==> config.mk <==
export PLATFORM = asap7
export DESIGN_NAME = axis_filter_sched
export DESIGN_NICKNAME = d
export VERILOG_FILES = /design/src/rtl/axis_filter_sched.sv
export SDC_FILE = /design/constraint.sdc
export NUM_CORES = 1
export LEC_CHECK = 0
export BUFFER_PORTS_ARGS = -buffer_cell BUFx2_ASAP7_75t_R
export CAP_MARGIN = 20
export CORE_MARGIN = 1.2
export CORE_UTILIZATION = 45
export CORNER = WC
export CTS_BUF_LIST = BUFx2_ASAP7_75t_R
export DETAILED_ROUTE_END_ITERATION = 8
export PLACE_DENSITY = 0.79
export SLEW_MARGIN = 20
export SYNTH_ARGS = -nofsm -noshare
export SYNTH_HDL_FRONTEND = slang
export SYNTH_SLANG_ARGS = --single-unit
==> constraint.sdc <==
# times in ps, capacitances in fF
create_clock -name aclk -period 570 [get_ports aclk]
set_input_delay 142.5 -clock aclk [delete_from_list [all_inputs] [get_ports aclk]]
set_output_delay 142.5 -clock aclk [all_outputs]
set_load 2 [all_outputs]
==> src/rtl/axis_filter_sched.sv <==
// Frame-aware pass/drop scheduler for an AXI-stream filter's button input.
// Runs a programmed schedule (pass N frames, drop M frames, optionally looped)
// and only ever moves the button on frame boundaries seen on the upstream
// handshake it monitors.
//
// Ports:
//   aclk, rst                       clock, synchronous active-high reset
//   cfg_start, cfg_abort            one-cycle control pulses
//   cfg_pass_frames/drop_frames     frames per phase, latched on accepted start
//   cfg_repeat                      1 = loop until abort, 0 = run once
//   mon_tvalid/tready/tlast         observed upstream handshake (never driven)
//   button                          registered: 1 = pass, 0 = filter
//   busy, phase_pass                status: not IDLE / in PASS
//   frame_cnt                       frames completed in the current phase
//   done                            one-cycle pulse when a schedule completes
module axis_filter_sched #(
  parameter int unsigned CNT_W       = 16,
  parameter bit          IDLE_BUTTON = 1'b0
) (
  input  logic             aclk,
  input  logic             rst,
  input  logic             cfg_start,
  input  logic             cfg_abort,
  input  logic [CNT_W-1:0] cfg_pass_frames,
  input  logic [CNT_W-1:0] cfg_drop_frames,
  input  logic             cfg_repeat,
  input  logic             mon_tvalid,
  input  logic             mon_tready,
  input  logic             mon_tlast,
  output logic             button,
  output logic             busy,
  output logic             phase_pass,
  output logic [CNT_W-1:0] frame_cnt,
  output logic             done
);

  typedef enum logic [2:0] {StIdle, StArm, StPass, StDrop, StAbort} state_e;

  localparam logic [CNT_W-1:0] One = CNT_W'(1);

  state_e           state_q, state_d;
  logic [CNT_W-1:0] pass_n_q, drop_n_q;
  logic             rep_q;
  logic             in_frame_q, in_frame_d;
  logic [CNT_W-1:0] frame_cnt_q, frame_cnt_d;
  logic             button_q, button_d;
  logic             done_q, done_d;

  logic beat, frame_end, boundary, start_ok;
  state_e first_st, eoc_st;
  logic   first_done, eoc_done;

  assign beat      = mon_tvalid & mon_tready;
  assign frame_end = beat & mon_tlast;
  // Safe switch point: either a frame just ended, or we are between frames and
  // no beat is opening a new one in this cycle.
  assign boundary  = frame_end | (~in_frame_q & ~beat);
  assign start_ok  = cfg_start & ~cfg_abort;

  always_comb begin
    in_frame_d = in_frame_q;
    if (frame_end)  in_frame_d = 1'b0;
    else if (beat)  in_frame_d = 1'b1;
  end

  // First phase of a schedule cycle; also the restart point when looping.
  always_comb begin
    first_st   = StIdle;
    first_done = 1'b0;
    if (pass_n_q != '0)      first_st = StPass;
    else if (drop_n_q != '0) first_st = StDrop;
    else                     first_done = 1'b1;
    eoc_st   = StIdle;
    eoc_done = 1'b1;
    if (rep_q) begin
      eoc_st   = first_st;
      eoc_done = first_done;
    end
  end

  // State register
  always_ff @(posedge aclk) begin
    if (rst) state_q <= StIdle;
    else     state_q <= state_d;
  end

  // Next-state logic
  always_comb begin
    state_d     = state_q;
    frame_cnt_d = frame_cnt_q;
    done_d      = 1'b0;
    case (state_q)
      StIdle: begin
        frame_cnt_d = '0;
        if (start_ok) state_d = StArm;
      end
      StArm: begin
        if (cfg_abort) begin
          state_d = StAbort;
        end else if (boundary) begin
          state_d = first_st;
          done_d  = first_done;
        end
      end
      StPass: begin
        if (cfg_abort) begin
          state_d = StAbort;
        end else if (frame_end) begin
          if (frame_cnt_q == pass_n_q - One) begin
            frame_cnt_d = '0;
            if (drop_n_q != '0) begin
              state_d = StDrop;
            end else begin
              state_d = eoc_st;
              done_d  = eoc_done;
            end
          end else begin
            frame_cnt_d = frame_cnt_q + One;
          end
        end
      end
      StDrop: begin
        if (cfg_abort) begin
          state_d = StAbort;
        end else if (frame_end) begin
          if (frame_cnt_q == drop_n_q - One) begin
            frame_cnt_d = '0;
            state_d     = eoc_st;
            done_d      = eoc_done;
          end else begin
            frame_cnt_d = frame_cnt_q + One;
          end
        end
      end
      StAbort: begin
        if (boundary) begin
          state_d     = StIdle;
          frame_cnt_d = '0;
        end
      end
      default: state_d = StIdle;
    endcase
  end

  // Output logic: button is registered from the next state so it changes the
  // cycle after the qualifying frame-end beat.
  always_comb begin
    button_d = button_q;
    case (state_d)
      StIdle, StArm: button_d = IDLE_BUTTON;
      StPass:        button_d = 1'b1;
      StDrop:        button_d = 1'b0;
      default:       button_d = button_q;
    endcase
  end

  always_ff @(posedge aclk) begin
    if (rst) begin
      pass_n_q    <= '0;
      drop_n_q    <= '0;
      rep_q       <= 1'b0;
      in_frame_q  <= 1'b0;
      frame_cnt_q <= '0;
      button_q    <= IDLE_BUTTON;
      done_q      <= 1'b0;
    end else begin
      if (state_q == StIdle && start_ok) begin
        pass_n_q <= cfg_pass_frames;
        drop_n_q <= cfg_drop_frames;
        rep_q    <= cfg_repeat;
      end
      in_frame_q  <= in_frame_d;
      frame_cnt_q <= frame_cnt_d;
      button_q    <= button_d;
      done_q      <= done_d;
    end
  end

  assign button     = button_q;
  assign busy       = (state_q != StIdle);
  assign phase_pass = (state_q == StPass);
  assign frame_cnt  = frame_cnt_q;
  assign done       = done_q;

endmodule

# Word-level counts from Yosys, hierarchy flattened

Index checks and enable logic that the tools add are counted.

Bits in registers: 55
Latch bits: 0
Bits in writable memories: 0
ROM bits: 0
Input bits: 40
Output and inout bits: 20
Logic and storage cells: 81
Memories: 0

Add/sub/neg operators: 3
$mul: 0
Div/mod/pow operators: 0
Order comparisons: 0
Eq/ne operators: 14
Shifts and indexed selects: 0
Mux-type cells: 37
Bitwise logic cells: 8
Reduce and logical (&&, ||, !) cells: 11

Operator list:

| kind                                                  | number |
|---|---|
| two-way mux 16 bit                                    | 7 |
| case mux 16 bit (4 select lines)                      | 1 |
| two-way mux 3 bit                                     | 12 |
| == test 16 bit                                        | 2 |
| nonzero test 16 bit                                   | 2 |
| subtractor 16 x 1 -> 16 bit, second input constant    | 2 |
| adder 16 x 1 -> 16 bit, second input constant         | 1 |
| case mux 3 bit (5 select lines)                       | 1 |
| == test 3 x 2 -> 1 bit, second input constant         | 4 |
| two-way mux 1 bit                                     | 12 |
| inequality test 2 bit, second input constant          | 4 |
| == test 3 x 1 -> 1 bit, second input constant         | 2 |
| logical NOT 3 bit                                     | 2 |
| AND reduction 6 bit                                   | 1 |
| bitwise AND 1 bit                                     | 4 |
| two-way mux 2 bit                                     | 2 |
| nonzero test 4 bit                                    | 1 |
| == test 3 bit, second input constant                  | 1 |
| NOT 1 bit                                             | 3 |
| case mux 1 bit (3 select lines)                       | 1 |
| nonzero test 3 bit                                    | 1 |
| OR reduction 3 bit                                    | 1 |
| inequality test 2 x 1 -> 1 bit, second input constant | 1 |
| case mux 1 bit (2 select lines)                       | 1 |
| 4 further kinds                                       | 4 |

# Logic depth before layout (Yosys ltp)

Gate-level depths: netlist of run 1.

Word-level depth: 12
Gate-level depth with buffers: 11
Mapped depth without buffers: 8

# Least setup slack after synthesis of run 1

No wires, ideal clock.

Path kind: input to register
Start point: in mon_tlast
End point: reg frame_cnt_q[13] (netlist: frame_cnt[13])
Setup time: 27.4 ps
Arrival: 583.3 ps
Data required time: 542.6 ps
Slack: -40.8 ps
Stages on the path: 8
Buffers on the path: 0
Path through: AND3x1 -> AO21x1 -> AOI22x1 -> OR4x1 -> OR5x1 -> OR2x2 -> XNOR2x2 -> AND2x4

Longest elaborated chain between the ends: 4
Elaborated cells on any way between the ends: 6
Classes of those cells: eq/ne: 3; bitwise: 2; reduce/logical: 1

RTL lines:

| what                                     | line | RTL |
|---|---|---|
| start, declared                          | 29   | `input logic mon_tlast,` |
| bitwise AND 1 bit (*)                    | 54   | `assign frame_end = beat & mon_tlast;` |
| OR 1 bit                                 | 57   | `assign boundary = frame_end \| (~in_frame_q & ~beat);` |
| inequality test 2 bit (no source line)   | --   |  |
| AND reduction 6 bit (no source line) (*) | --   |  |
| end signal, assigned                     | 173  | `frame_cnt_q <= frame_cnt_d;` |
| end, declared                            | 45   | `logic [CNT_W-1:0] frame_cnt_q, frame_cnt_d;` |

Every way passes the cells marked *; elsewhere a longest branch is shown, timed or not.
A chain may end at the register's enable or synchronous reset.

# Worst setup path after layout of run 1

Start point: reg pass_n_q[1]
End point: reg state_q[0]

Longest elaborated chain between the ends: 8
Elaborated cells on any way between the ends: 15
Classes of those cells: add/sub: 1; eq/ne: 1; mux: 12; reduce/logical: 1

RTL lines:

| what                                                                | line | RTL |
|---|---|---|
| start, declared                                                     | 42   | `logic [CNT_W-1:0] pass_n_q, drop_n_q;` |
| start signal, assigned                                              | 168  | `pass_n_q <= cfg_pass_frames;` |
| branches (longest 7 deep; another with subtractor 16 x 1 -> 16 bit) | --   |  |
| case mux 3 bit (5 select lines) (*)                                 | 92   | `case (state_q)` |
| end signal, assigned                                                | 83   | `if (rst) state_q <= StIdle;` |
| end signal, assigned                                                | 84   | `else state_q <= state_d;` |
| end, declared                                                       | 41   | `state_e state_q, state_d;` |

Every way passes the cells marked *.

==> load_flow_metrics.sql, run 1 <==
INSERT INTO impl_metrics (metric_group, metric, value, unit) VALUES
('floorplan', 'start_util', '0.462', ''),
('yosys', 'synth.top_cells.by_area', 'DFFHQNx1_ASAP7_75t_R 29%, NAND2x1_ASAP7_75t_R 8.5%, OA211x2_ASAP7_75t_R 7.7%, XNOR2x2_ASAP7_75t_R 7.4%, BUFx2_ASAP7_75t_R 7.1%', ''),
('place', 'place.detailed.hpwl', '859', 'µm'),
('setup_path', 'r2r-start', 'pass_n_q[1]', ''),
('power_and_ir_drop', 'fin_total_pwr', '0.206', 'mW'),
('cells_and_area', 'fillCellCount', '625', ''),
('clock_network', 'cts_tree', 'done', ''),
('cells_and_area', 'antenna_cells_inserted', '0', ''),
('timing', 'rsz0062_at_grt', 'true', ''),
('floorplan', 'die_boundary_height', '13.4', 'µm'),
('timing', 'skew', '11.3', 'ps'),
('place', 'place.gp.congestion', '0.581', ''),
('yosys', 'synth_top_area_share', '0.294', ''),
('floorplan', 'die_area', '180', 'µm²'),
('cells_and_area', 'final-instance-count-excl-fill', '587', ''),
('global_routing', 'first_global_vias', '3855', ''),
('clock_network', 'worst_skew_pair.late_latency', '94', 'ps'),
('global_routing', 'globalRoute.totalOverflow', '0', ''),
('yosys', 'netlist_area_pre_place', '54.5', 'µm²'),
('hold_path', 'hold_start', 'rst', ''),
('timing', 'maxSlewHeadroom', '0.480', ''),
('yosys', 'dominant_cell_by_count_in_the_synthesized_netlist', 'DFFHQNx1_ASAP7_75t_R', ''),
('setup_path', 'maximum_fanout_count_along_the_critical_path', '7', ''),
('routing', 'drt-pass1-iter-count', '4', ''),
('clock_network', 'cts_buffers', '5', ''),
('yosys', 'post_synth_fa_ha_maj_area_fraction', '0', ''),
('timing', 'final.setup.worst_slack', '-8.66', 'ps'),
('setup_path', 'setup.worst_path.start', 'pass_n_q[1]', ''),
('place', 'cell_count_after_placement', '571', ''),
('timing', 'timing.fmax', '1.73', 'GHz'),
('setup_path', 'required', '640', 'ps'),
('routing', 'wl', '1.08', 'mm'),
('yosys', 'synth_xor_area_frac', '0.130', ''),
('yosys', 'main_combinational_cell_family_by_area_after_synthesis', 'simple AND/OR/NAND/NOR gates', ''),
('yosys', 'synth.ff_latch_count', '55', ''),
('run_status', 'outcome', 'finished with violations', ''),
('power_and_ir_drop', 'power_density', '3300', 'nW/µm²'),
('cells_and_area', 'area_growth', '14.5', '%'),
('floorplan', 'ioPinCount', '60', ''),
('setup_path', 'critPathCaptureType', 'flop', ''),
('run', 'max-cap-violations', '0', ''),
('yosys', 'synthesized_area_fraction_occupied_by_ao_oa_aoi_and_oai_cells', '0.169', ''),
('clock_network', 'max-clock-path-buffers', '2', ''),
('yosys', 'synth_fp_nets', '480', ''),
('routing', 'number_of_vias_per_cell_after_detailed_routing', '6.78', ''),
('floorplan', 'die_width', '13.4', 'µm'),
('yosys', 'ys.flop_type', 'DFFHQNx1_ASAP7_75t_R', ''),
('cells_and_area', 'layout-drive-gt1-share', '0.481', ''),
('timing', 'min_period_over_period', '1.02', ''),
('global_routing', 'grt_start_max_net_pins', '40', ''),
('routing', 'total_drc_errors_in_the_routed_layout', '0', ''),
('clock_network', 'cts_hold_buf', '0', ''),
('clock_network', 'cts_num_sinks', '55', ''),
('routing', 'detail_route.iter0.violations', '99', ''),
('run_status', 'failed_checks', 'negative setup slack', ''),
('yosys', 'post_synth_num_cell_types', '34', ''),
('setup_path', 'worstSetupPathType', 'reg -> reg', ''),
('hold_path', 'hold_path.class', 'in -> reg', ''),
('yosys', 'postSynth.asyncResetShare', '0', ''),
('timing', 'report.final.hold_viol_count', '0', ''),
('place', 'port_buffers', '59', ''),
('yosys', 'synth.avg_cell_area', '0.124', 'µm²'),
('yosys', 'synth_seq_area_share', '0.294', ''),
('timing', 'setup_viol', '2', ''),
('yosys', 'yosysWarningCount', '1', ''),
('floorplan', 'coreArea', '118', 'µm²'),
('routing', 'ant_nets', '0', ''),
('cells_and_area', 'final_non_filler_cell_area', '62.3', 'µm²'),
('yosys', 'syn-instance-count', '440', ''),
('setup_path', 'critPathArrivalTime', '649', 'ps'),
('timing', 'worstMarginPinSlew', '166', 'ps');
-- state kept, by name, indices dropped and copies added (netlist names) --
signal,cells
rep_q,1
state_q,3
drop_n_q,16
done,1
button,1
frame_cnt,16
pass_n_q,16
in_frame_q,1
-- critical path, cell delays in order (launching register included) --
cell                  delay (ps)
DFFHQNx1_ASAP7_75t_R         105
AND4x2_ASAP7_75t_R            81
AND3x4_ASAP7_75t_R            51
XNOR2x2_ASAP7_75t_R           53
OA211x2_ASAP7_75t_R           48
OR5x1_ASAP7_75t_R             80
BUFx3_ASAP7_75t_R             37
OR4x1_ASAP7_75t_R             55
AND3x1_ASAP7_75t_R            31
NOR2x1_ASAP7_75t_R            16
-- final timing paths --
check / slack, ps / cells after the start / to
min reg2reg: 118 / 3 / button
min: 68 / 2 / state_q[2]
max: -9 / 9 / state_q[0]
max reg2reg: -9 / 9 / state_q[0]
-- timing repair --
action                     CTS  global route
setup buffers                7             0
setup endpoints to repair   19            11
gates cloned                 1             0
pin swaps                    7             3
resized for setup            2             2
-- power breakdown --
part / internal [mW] / switching (mW) / total, mW
logic: 0.0390 / 0.0290 / 0.0686
registers: 0.0954 / 0.00442 / 0.100
clock network: 0.0101 / 0.0271 / 0.0372
-- kinds of logic after synthesis --
logic type	count (synthesis)
AOI/OAI and AO/OA	79
xor gates and xnor gates	44
buffers and inverters	93
DFF	55
and+or+nand+nor	169
-- metrics by stage --
step,hold WS [ps],util,setup WS [ps]
final,67.9,0.529,-8.66
after global routing,60.6,0.529,-23.1
after CTS,67.0,0.529,-7.21
after detailed placement,119,0.517,-24.0
after global placement,120,0.517,-12.8
after floorplan,104,-,-11.7
-- cell type report --
type                            count  area, µm²  share of cell area
Tap cell                           80       2.33              0.0374
Clock buffer                        7      0.510             0.00819
Timing Repair Buffer              116       8.63               0.138
Clock inverter                      1     0.0583            0.000935
Sequential cell                    55       16.0               0.257
Multi-Input combinational cell    293       33.2               0.533
Inverter                           35       1.53              0.0246
-- per-layer routing --
layer	global-route usage	routed length [µm]
M7	0	0
M6	0	0
M5	0.0284	48
M4	0.0192	84
M3	0.144	499
M2	0.174	446
-- cell usage in the layout, fill, tap and decap left out, types with 3 or more instances in the layout --
master                netlist  routed
AND2x2_ASAP7_75t_R          3       3
AND2x4_ASAP7_75t_R          5       5
AND3x1_ASAP7_75t_R         32      29
AND3x2_ASAP7_75t_R          5       6
AND4x1_ASAP7_75t_R         17      14
AND4x2_ASAP7_75t_R          0       3
AO21x1_ASAP7_75t_R         12      11
AOI21x1_ASAP7_75t_R         4       4
BUFx2_ASAP7_75t_R          53     115
BUFx3_ASAP7_75t_R           4       7
DFFHQNx1_ASAP7_75t_R       55      55
INVx1_ASAP7_75t_R          35      35
NAND2x1_ASAP7_75t_R        53      53
NOR2x1_ASAP7_75t_R          9       9
NOR3x1_ASAP7_75t_R          5       5
OA211x2_ASAP7_75t_R        36      36
OA21x2_ASAP7_75t_R         11      11
OA31x2_ASAP7_75t_R          2       3
OAI21x1_ASAP7_75t_R         6       6
OR2x2_ASAP7_75t_R           6       6
OR3x1_ASAP7_75t_R          18      18
OR4x1_ASAP7_75t_R           7       7
OR5x1_ASAP7_75t_R           4       4
XNOR2x1_ASAP7_75t_R         3       3
XNOR2x2_ASAP7_75t_R        25      25
XOR2x2_ASAP7_75t_R         16      16
Power figures use the tool's default switching activity.
==> run 2, diff against run 1 <==
CTS_BUF_LIST = not set   (was BUFx2_ASAP7_75t_R)
==> run 2 against run 1 <==
  * The run still ends with negative setup slack unresolved
  * Hold slack better by 13 ps
  * Clock power is 28% higher
  * Via count is 0.70% higher
  * First-iteration DRC count is 6.1% lower
  * Maximum frequency is 0.93% higher
  * Register-to-register slack better by 5 ps
==> load_flow_metrics.sql, run 2 (synthesized netlist as in run 1, its figures left out) <==
INSERT INTO impl_metrics (metric_group, metric, value, unit) VALUES
('timing', 'min_period_over_period', '1.01', ''),
('routing', 'wl', '1.09', 'mm'),
('setup_path', 'r2r-start', 'pass_n_q[0]', ''),
('timing', 'worstMarginPinSlew', '170', 'ps'),
('cells_and_area', 'final_nets', '545', ''),
('floorplan', 'start_util', '0.462', ''),
('setup_path', 'critPathArrivalTime', '639', 'ps'),
('setup_path', 'ff2ff_path_depth', '9', ''),
('timing', 'skew', '6.22', 'ps'),
('cells_and_area', 'final_cell_mix', '111 x BUFx2_ASAP7_75t_R, 55 x DFFHQNx1_ASAP7_75t_R, 53 x NAND2x1_ASAP7_75t_R', ''),
('floorplan', 'ioPinCount', '60', ''),
('setup_path', 'setup.worst_path.start', 'pass_n_q[0]', ''),
('setup_path', 'timing.critical_path.buf_inv', '1', ''),
('cells_and_area', 'layout-drive-gt1-share', '0.478', ''),
('clock_network', 'cts_num_sinks', '55', ''),
('routing', 'num_vias', '4009', ''),
('clock_network', 'max-clock-path-buffers', '2', ''),
('setup_path', 'required', '635', 'ps'),
('clock_network', 'cts_buffers', '5', ''),
('run', 'max-cap-violations', '0', ''),
('setup_path', 'worstSetupStartpointType', 'flop', ''),
('cells_and_area', 'antenna_cells_inserted', '0', ''),
('cells_and_area', 'final-instance-count-excl-fill', '586', ''),
('place', 'place.gp.congestion', '0.581', ''),
('setup_path', 'worstSetupEndpoint', 'state_q[0]', ''),
('timing', 'timing.setup.tns', '-4.25', 'ps'),
('setup_path', 'critPathTopFamily', 'simple AND/OR/NAND/NOR gates', ''),
('power_and_ir_drop', 'fin_total_pwr', '0.215', 'mW'),
('hold_path', 'whs_path_depth', '2', ''),
('place', 'place_area', '60.9', 'µm²'),
('timing', 'final.hold.worst_slack', '81.2', 'ps'),
('setup_path', 'ff2ff_setup_slack', '-3', 'ps'),
('routing', 'drt-pass1-iter-count', '4', ''),
('clock_network', 'clockRootBuffer', 'BUFx4_ASAP7_75t_R', ''),
('timing', 'setup_viol', '2', ''),
('clock_network', 'clk_pin_slew', '42', 'ps'),
('floorplan', 'die_boundary_height', '13.4', 'µm'),
('floorplan', 'die_width', '13.4', 'µm'),
('floorplan', 'die_area', '180', 'µm²'),
('clock_network', 'cts_hold_buf', '0', ''),
('power_and_ir_drop', 'peakVddDrop', '1.63', 'mV'),
('clock_network', 'worst_skew_pair.late_latency', '86', 'ps'),
('global_routing', 'first_global_vias', '3859', ''),
('routing', 'detail_route.iter0.violations', '93', ''),
('timing', 'timing.fmax', '1.74', 'GHz'),
('timing', 'shortest_clock_period_the_worst_path_allows_after_layout', '573', 'ps'),
('global_routing', 'grt_start_max_net_pins', '40', ''),
('cells_and_area', 'final_core_utilization', '0.531', ''),
('routing', 'total_drc_errors_in_the_routed_layout', '0', ''),
('hold_path', 'hold_path.class', 'in -> reg', ''),
('routing', 'drt-wirelength-per-cell', '1.86', 'µm'),
('routing', 'ant_nets', '0', ''),
('place', 'cell_count_after_placement', '571', ''),
('global_routing', 'first_pass_grt_wire_length', '1.76', 'mm'),
('setup_path', 'worstSetupPathType', 'reg -> reg', ''),
('timing', 'maxSlewHeadroom', '0.470', ''),
('power_and_ir_drop', 'power.static_leakage', '797', 'nW'),
('place', 'place.detailed.hpwl', '859', 'µm'),
('run_status', 'outcome', 'finished with violations', ''),
('cells_and_area', 'final_non_filler_cell_area', '62.5', 'µm²'),
('run_status', 'failed_checks', 'negative setup slack', ''),
('floorplan', 'fp_rows', '40', ''),
('clock_network', 'cts_tree', 'done', ''),
('setup_path', 'critPathCaptureType', 'flop', ''),
('timing', 'rsz0062_at_grt', 'true', ''),
('cells_and_area', 'area_growth', '14.8', '%'),
('global_routing', 'track_usage', '0.0746', ''),
('floorplan', 'coreArea', '118', 'µm²'),
('setup_path', 'crit_path_max_incr_delay', '97', 'ps'),
('timing', 'final_max_slew_viol_count', '0', ''),
('cells_and_area', 'mostFrequentLayoutCell', 'BUFx2_ASAP7_75t_R', ''),
('place', 'port_buffers', '59', ''),
('clock_network', 'cts.htree.levels', '2', ''),
('timing', 'final.setup.worst_slack', '-3.35', 'ps'),
('setup_path', 'maximum_fanout_count_along_the_critical_path', '7', ''),
('timing', 'report.final.hold_viol_count', '0', ''),
('setup_path', 'crit-reg2reg-capture', 'state_q[0]', ''),
('routing', 'number_of_vias_per_cell_after_detailed_routing', '6.84', ''),
('setup_path', 'crit_path_top_delay_cell', 'DFFHQNx1_ASAP7_75t_R', ''),
('setup_path', 'cp_num_cells', '9', ''),
('power_and_ir_drop', 'power_density', '3450', 'nW/µm²'),
('setup_path', 'critical_path.cell_chain', 'AND4x2 > AND3x4 > XNOR2x2 > OA211x2 > OR5x1 > BUFx3 > OR4x1 > AND3x1 > NOR2x1', ''),
('global_routing', 'globalRoute.totalOverflow', '0', ''),
('place', 'preCtsSetupSlack', '-24.0', 'ps');
[run 2: cell count changes in the layout (fill, tap and decap cells not counted), sizes merged]
cell  change
INV       -1
[run 2: where the power goes]
group	total (mW)	internal, mW	switching (mW)
sequential	0.0999	0.0953	0.00445
clock	0.0475	0.0209	0.0266
combinational	0.0681	0.0384	0.0290
total	0.215	0.155	0.0601
[run 2: what timing repair did]
action,4_1_cts,5_1_grt
hold endpoints to repair,0,0
setup buffers,5,1
resized for setup,1,2
pin swaps,7,1
setup endpoints to repair,19,11
gates cloned,1,0
[run 2: layer usage]
metal  global-route usage  up-vias  routed length [µm]
M1                      -     1614                   -
M2                  0.173     2125                 444
M3                  0.147      229                 513
M4                 0.0179       41                  85
M5                 0.0250        0                  45
M6                      0        0                   0
M7                      0        -                   0
[run 2: cell type report]
| cell class | count | area (µm²) |
|---|---|---|
| clock buffers | 8 | 0.860 |
| multi-input cells | 293 | 33.2 |
| fillers | 624 | 55.3 |
| flip-flops and latches | 55 | 16.0 |
| well taps | 80 | 2.33 |
| inverters | 35 | 1.53 |
| repair buffers | 115 | 8.53 |
[run 2: how the worst min path moves through the flow]
stage	startpoint	end
3_3_place_gp	button	button
6_report	rst	state_q[2]
3_5_place_dp	button	button
4_1_cts	rst	state_q[2]
5_1_grt	rst	in_frame_q
2_1_floorplan	in_frame_q	in_frame_q
[run 2: worst register-to-register path, stage by stage, from the launching register on]
cell and delay, ps:
DFFHQNx1_ASAP7_75t_R 97, AND4x2_ASAP7_75t_R 83, AND3x4_ASAP7_75t_R 52, XNOR2x2_ASAP7_75t_R 54, OA211x2_ASAP7_75t_R 48, OR5x1_ASAP7_75t_R 81
BUFx3_ASAP7_75t_R 38, OR4x1_ASAP7_75t_R 55, AND3x1_ASAP7_75t_R 31, NOR2x1_ASAP7_75t_R 16
==> run 3, diff against run 2 <==
PLACE_DENSITY = 0.77   (was 0.79)
clock period = 703 ps   (was 570 ps; I/O delays follow)
==> run 3 against run 2 <==
  * The run now ends clean
  * Critical path depth decreased by 1
  * Core utilization fell by 3.3 points
  * Register-to-register slack better by 69 ps
  * Combinational power down 29%
  * Routed wire length down 7.8%
  * Setup slack improved by 69 ps
  * Sequential power shrank 18%
  * First-iteration DRC count increased by 13%
  * Non-clock buffer count fell by 45
  * Count of clock-buffer cells in the layout shrank 3
  * Maximum frequency shrank 10%
==> load_flow_metrics.sql, run 3 (synthesized netlist as in run 1, its figures left out) <==
INSERT INTO impl_metrics (metric_group, metric, value, unit) VALUES
('clock_network', 'cts_buffers', '5', ''),
('cells_and_area', 'fillCellCount', '590', ''),
('floorplan', 'die_width', '13.4', 'µm'),
('cells_and_area', 'final_nets', '499', ''),
('cells_and_area', 'layout-drive-gt1-share', '0.411', ''),
('cells_and_area', 'final_cell_mix', '69 x BUFx2_ASAP7_75t_R, 55 x DFFHQNx1_ASAP7_75t_R, 53 x NAND2x1_ASAP7_75t_R', ''),
('routing', 'wl', '1.00', 'mm'),
('timing', 'rsz0062_at_grt', 'false', ''),
('timing', 'maxSlewHeadroom', '0.560', ''),
('global_routing', 'grt_use_m2', '0.156', ''),
('place', 'place.detailed.hpwl', '792', 'µm'),
('floorplan', 'ioPinCount', '60', ''),
('timing', 'report.final.hold_viol_count', '0', ''),
('setup_path', 'worstSetupStartpointType', 'flop', ''),
('clock_network', 'number_of_buffers_inserted_by_post_cts_setup_repair', '0', ''),
('power_and_ir_drop', 'peakVddDrop', '1.35', 'mV'),
('routing', 'number_of_vias_per_cell_after_detailed_routing', '6.87', ''),
('setup_path', 'critPathCaptureType', 'flop', ''),
('clock_network', 'clk_pin_slew', '51', 'ps'),
('cells_and_area', 'final_non_filler_cell_area', '58.7', 'µm²'),
('timing', 'setup_viol', '0', ''),
('global_routing', 'first_global_vias', '3430', ''),
('setup_path', 'critPathArrivalTime', '727', 'ps'),
('floorplan', 'start_util', '0.462', ''),
('clock_network', 'cts_hold_buf', '0', ''),
('routing', 'detail_route.iter0.violations', '105', ''),
('timing', 'skew', '8.19', 'ps'),
('cells_and_area', 'antenna_cells_inserted', '0', ''),
('floorplan', 'die_boundary_height', '13.4', 'µm'),
('clock_network', 'worst_skew_pair.late_latency', '91', 'ps'),
('run', 'max-cap-violations', '0', ''),
('clock_network', 'clockRootBuffer', 'BUFx4_ASAP7_75t_R', ''),
('floorplan', 'coreArea', '118', 'µm²'),
('routing', 'ant_nets', '0', ''),
('global_routing', 'grt.busiest_layer', 'M2', ''),
('hold_path', 'hold_path.class', 'in -> reg', ''),
('place', 'place.gp.congestion', '0.538', ''),
('routing', 'drt-wirelength-per-cell', '1.86', 'µm'),
('routing', 'total_drc_errors_in_the_routed_layout', '0', ''),
('setup_path', 'worstSetupPathType', 'reg -> reg', ''),
('floorplan', 'die_area', '180', 'µm²'),
('global_routing', 'grt_use_m3', '0.133', ''),
('cells_and_area', 'area_growth', '7.74', '%'),
('place', 'port_buffers', '59', ''),
('place', 'cell_count_after_placement', '532', ''),
('power_and_ir_drop', 'power_density', '2900', 'nW/µm²'),
('timing', 'final_max_slew_viol_count', '0', ''),
('global_routing', 'track_usage', '0.0679', ''),
('timing', 'shortest_clock_period_the_worst_path_allows_after_layout', '637', 'ps'),
('run_status', 'outcome', 'complete, no violations', ''),
('global_routing', 'grt_start_max_net_pins', '44', ''),
('clock_network', 'cts_tree', 'done', ''),
('cells_and_area', 'final-instance-count-excl-fill', '540', ''),
('global_routing', 'first_pass_grt_wire_length', '1.61', 'mm'),
('clock_network', 'cts.htree.levels', '2', ''),
('global_routing', 'globalRoute.totalOverflow', '0', ''),
('power_and_ir_drop', 'fin_total_pwr', '0.170', 'mW'),
('setup_path', 'maximum_fanout_count_along_the_critical_path', '16', ''),
('power_and_ir_drop', 'power.static_leakage', '725', 'nW'),
('routing', 'drt-pass1-iter-count', '4', ''),
('clock_network', 'post_cts_resized', '0', ''),
('clock_network', 'cts_num_sinks', '55', ''),
('cells_and_area', 'mostFrequentLayoutCell', 'BUFx2_ASAP7_75t_R', ''),
('timing', 'timing.fmax', '1.57', 'GHz'),
('clock_network', 'max-clock-path-buffers', '2', ''),
('floorplan', 'fp_rows', '40', ''),
('timing', 'worstMarginPinSlew', '141', 'ps'),
('timing', 'min_period_over_period', '0.906', ''),
('global_routing', 'gr-usage-m4', '0.0205', ''),
('timing', 'timing.setup.tns', '0', 'ps'),
('setup_path', 'required', '793', 'ps'),
('place', 'place_area', '57.6', 'µm²'),
('routing', 'num_vias', '3709', '');
==> run 3: cell count changes in the layout (fill, tap and decap cells not counted), moves of 2 or more <==
cell                before  now
BUFx2_ASAP7_75t_R      111   69
BUFx3_ASAP7_75t_R        5    0
AND4x1_ASAP7_75t_R      15   17
INVx5_ASAP7_75t_R        0    2
AND4x2_ASAP7_75t_R       2    0
AND3x4_ASAP7_75t_R       2    0
AND3x1_ASAP7_75t_R      29   32
==> run 3: layout make-up <==
cell class	instances	area [µm²]	area share
well taps	80	2.33	0.0398
clock buffers	5	0.510	0.00870
inverters	35	1.53	0.0261
multi-input cells	292	32.5	0.555
repair buffers	70	5.18	0.0882
clock inverters	3	0.554	0.00944
flip-flops and latches	55	16.0	0.273
==> run 3: stage by stage <==
stage	setup WS [ps]	util	hold slack [ps]
after floorplan	59.0	-	112
after global placement	37.1	0.489	117
after detailed placement	29.8	0.489	116
after CTS	68.8	0.498	107
after global routing	50.2	0.498	108
final	65.9	0.498	109
==> run 3: report_power, final <==
part	internal, mW	switching (mW)
clock	0.0129	0.0266
combinational	0.0270	0.0205
sequential	0.0772	0.00499
total	0.117	0.0521
==> run 3: worst paths after layout <==
kind / from / to / slack, ps / cells after the start
worst min-delay path: rst / state_q[2] / 109 / 2
worst min register to register: button / button / 116 / 3
worst max register to register: pass_n_q[2] / frame_cnt[13] / 66 / 8
worst max-delay path: pass_n_q[2] / frame_cnt[13] / 66 / 8
==> run 3: worst max-delay path: stages, from the launching register on <==
cell                  delay (ps)
DFFHQNx1_ASAP7_75t_R         110
AND4x1_ASAP7_75t_R            99
AND3x1_ASAP7_75t_R            62
XNOR2x2_ASAP7_75t_R           58
OA211x2_ASAP7_75t_R           47
OR5x1_ASAP7_75t_R             86
OA21x2_ASAP7_75t_R            49
OA31x2_ASAP7_75t_R            72
AND2x4_ASAP7_75t_R            49
==> run 3: layer usage <==
layer  share of wire  routed length (µm)
M4             0.087                  87
M5             0.042                  42
M2              0.40                 397
M7                 0                   0
M3              0.48                 478
M6                 0                   0
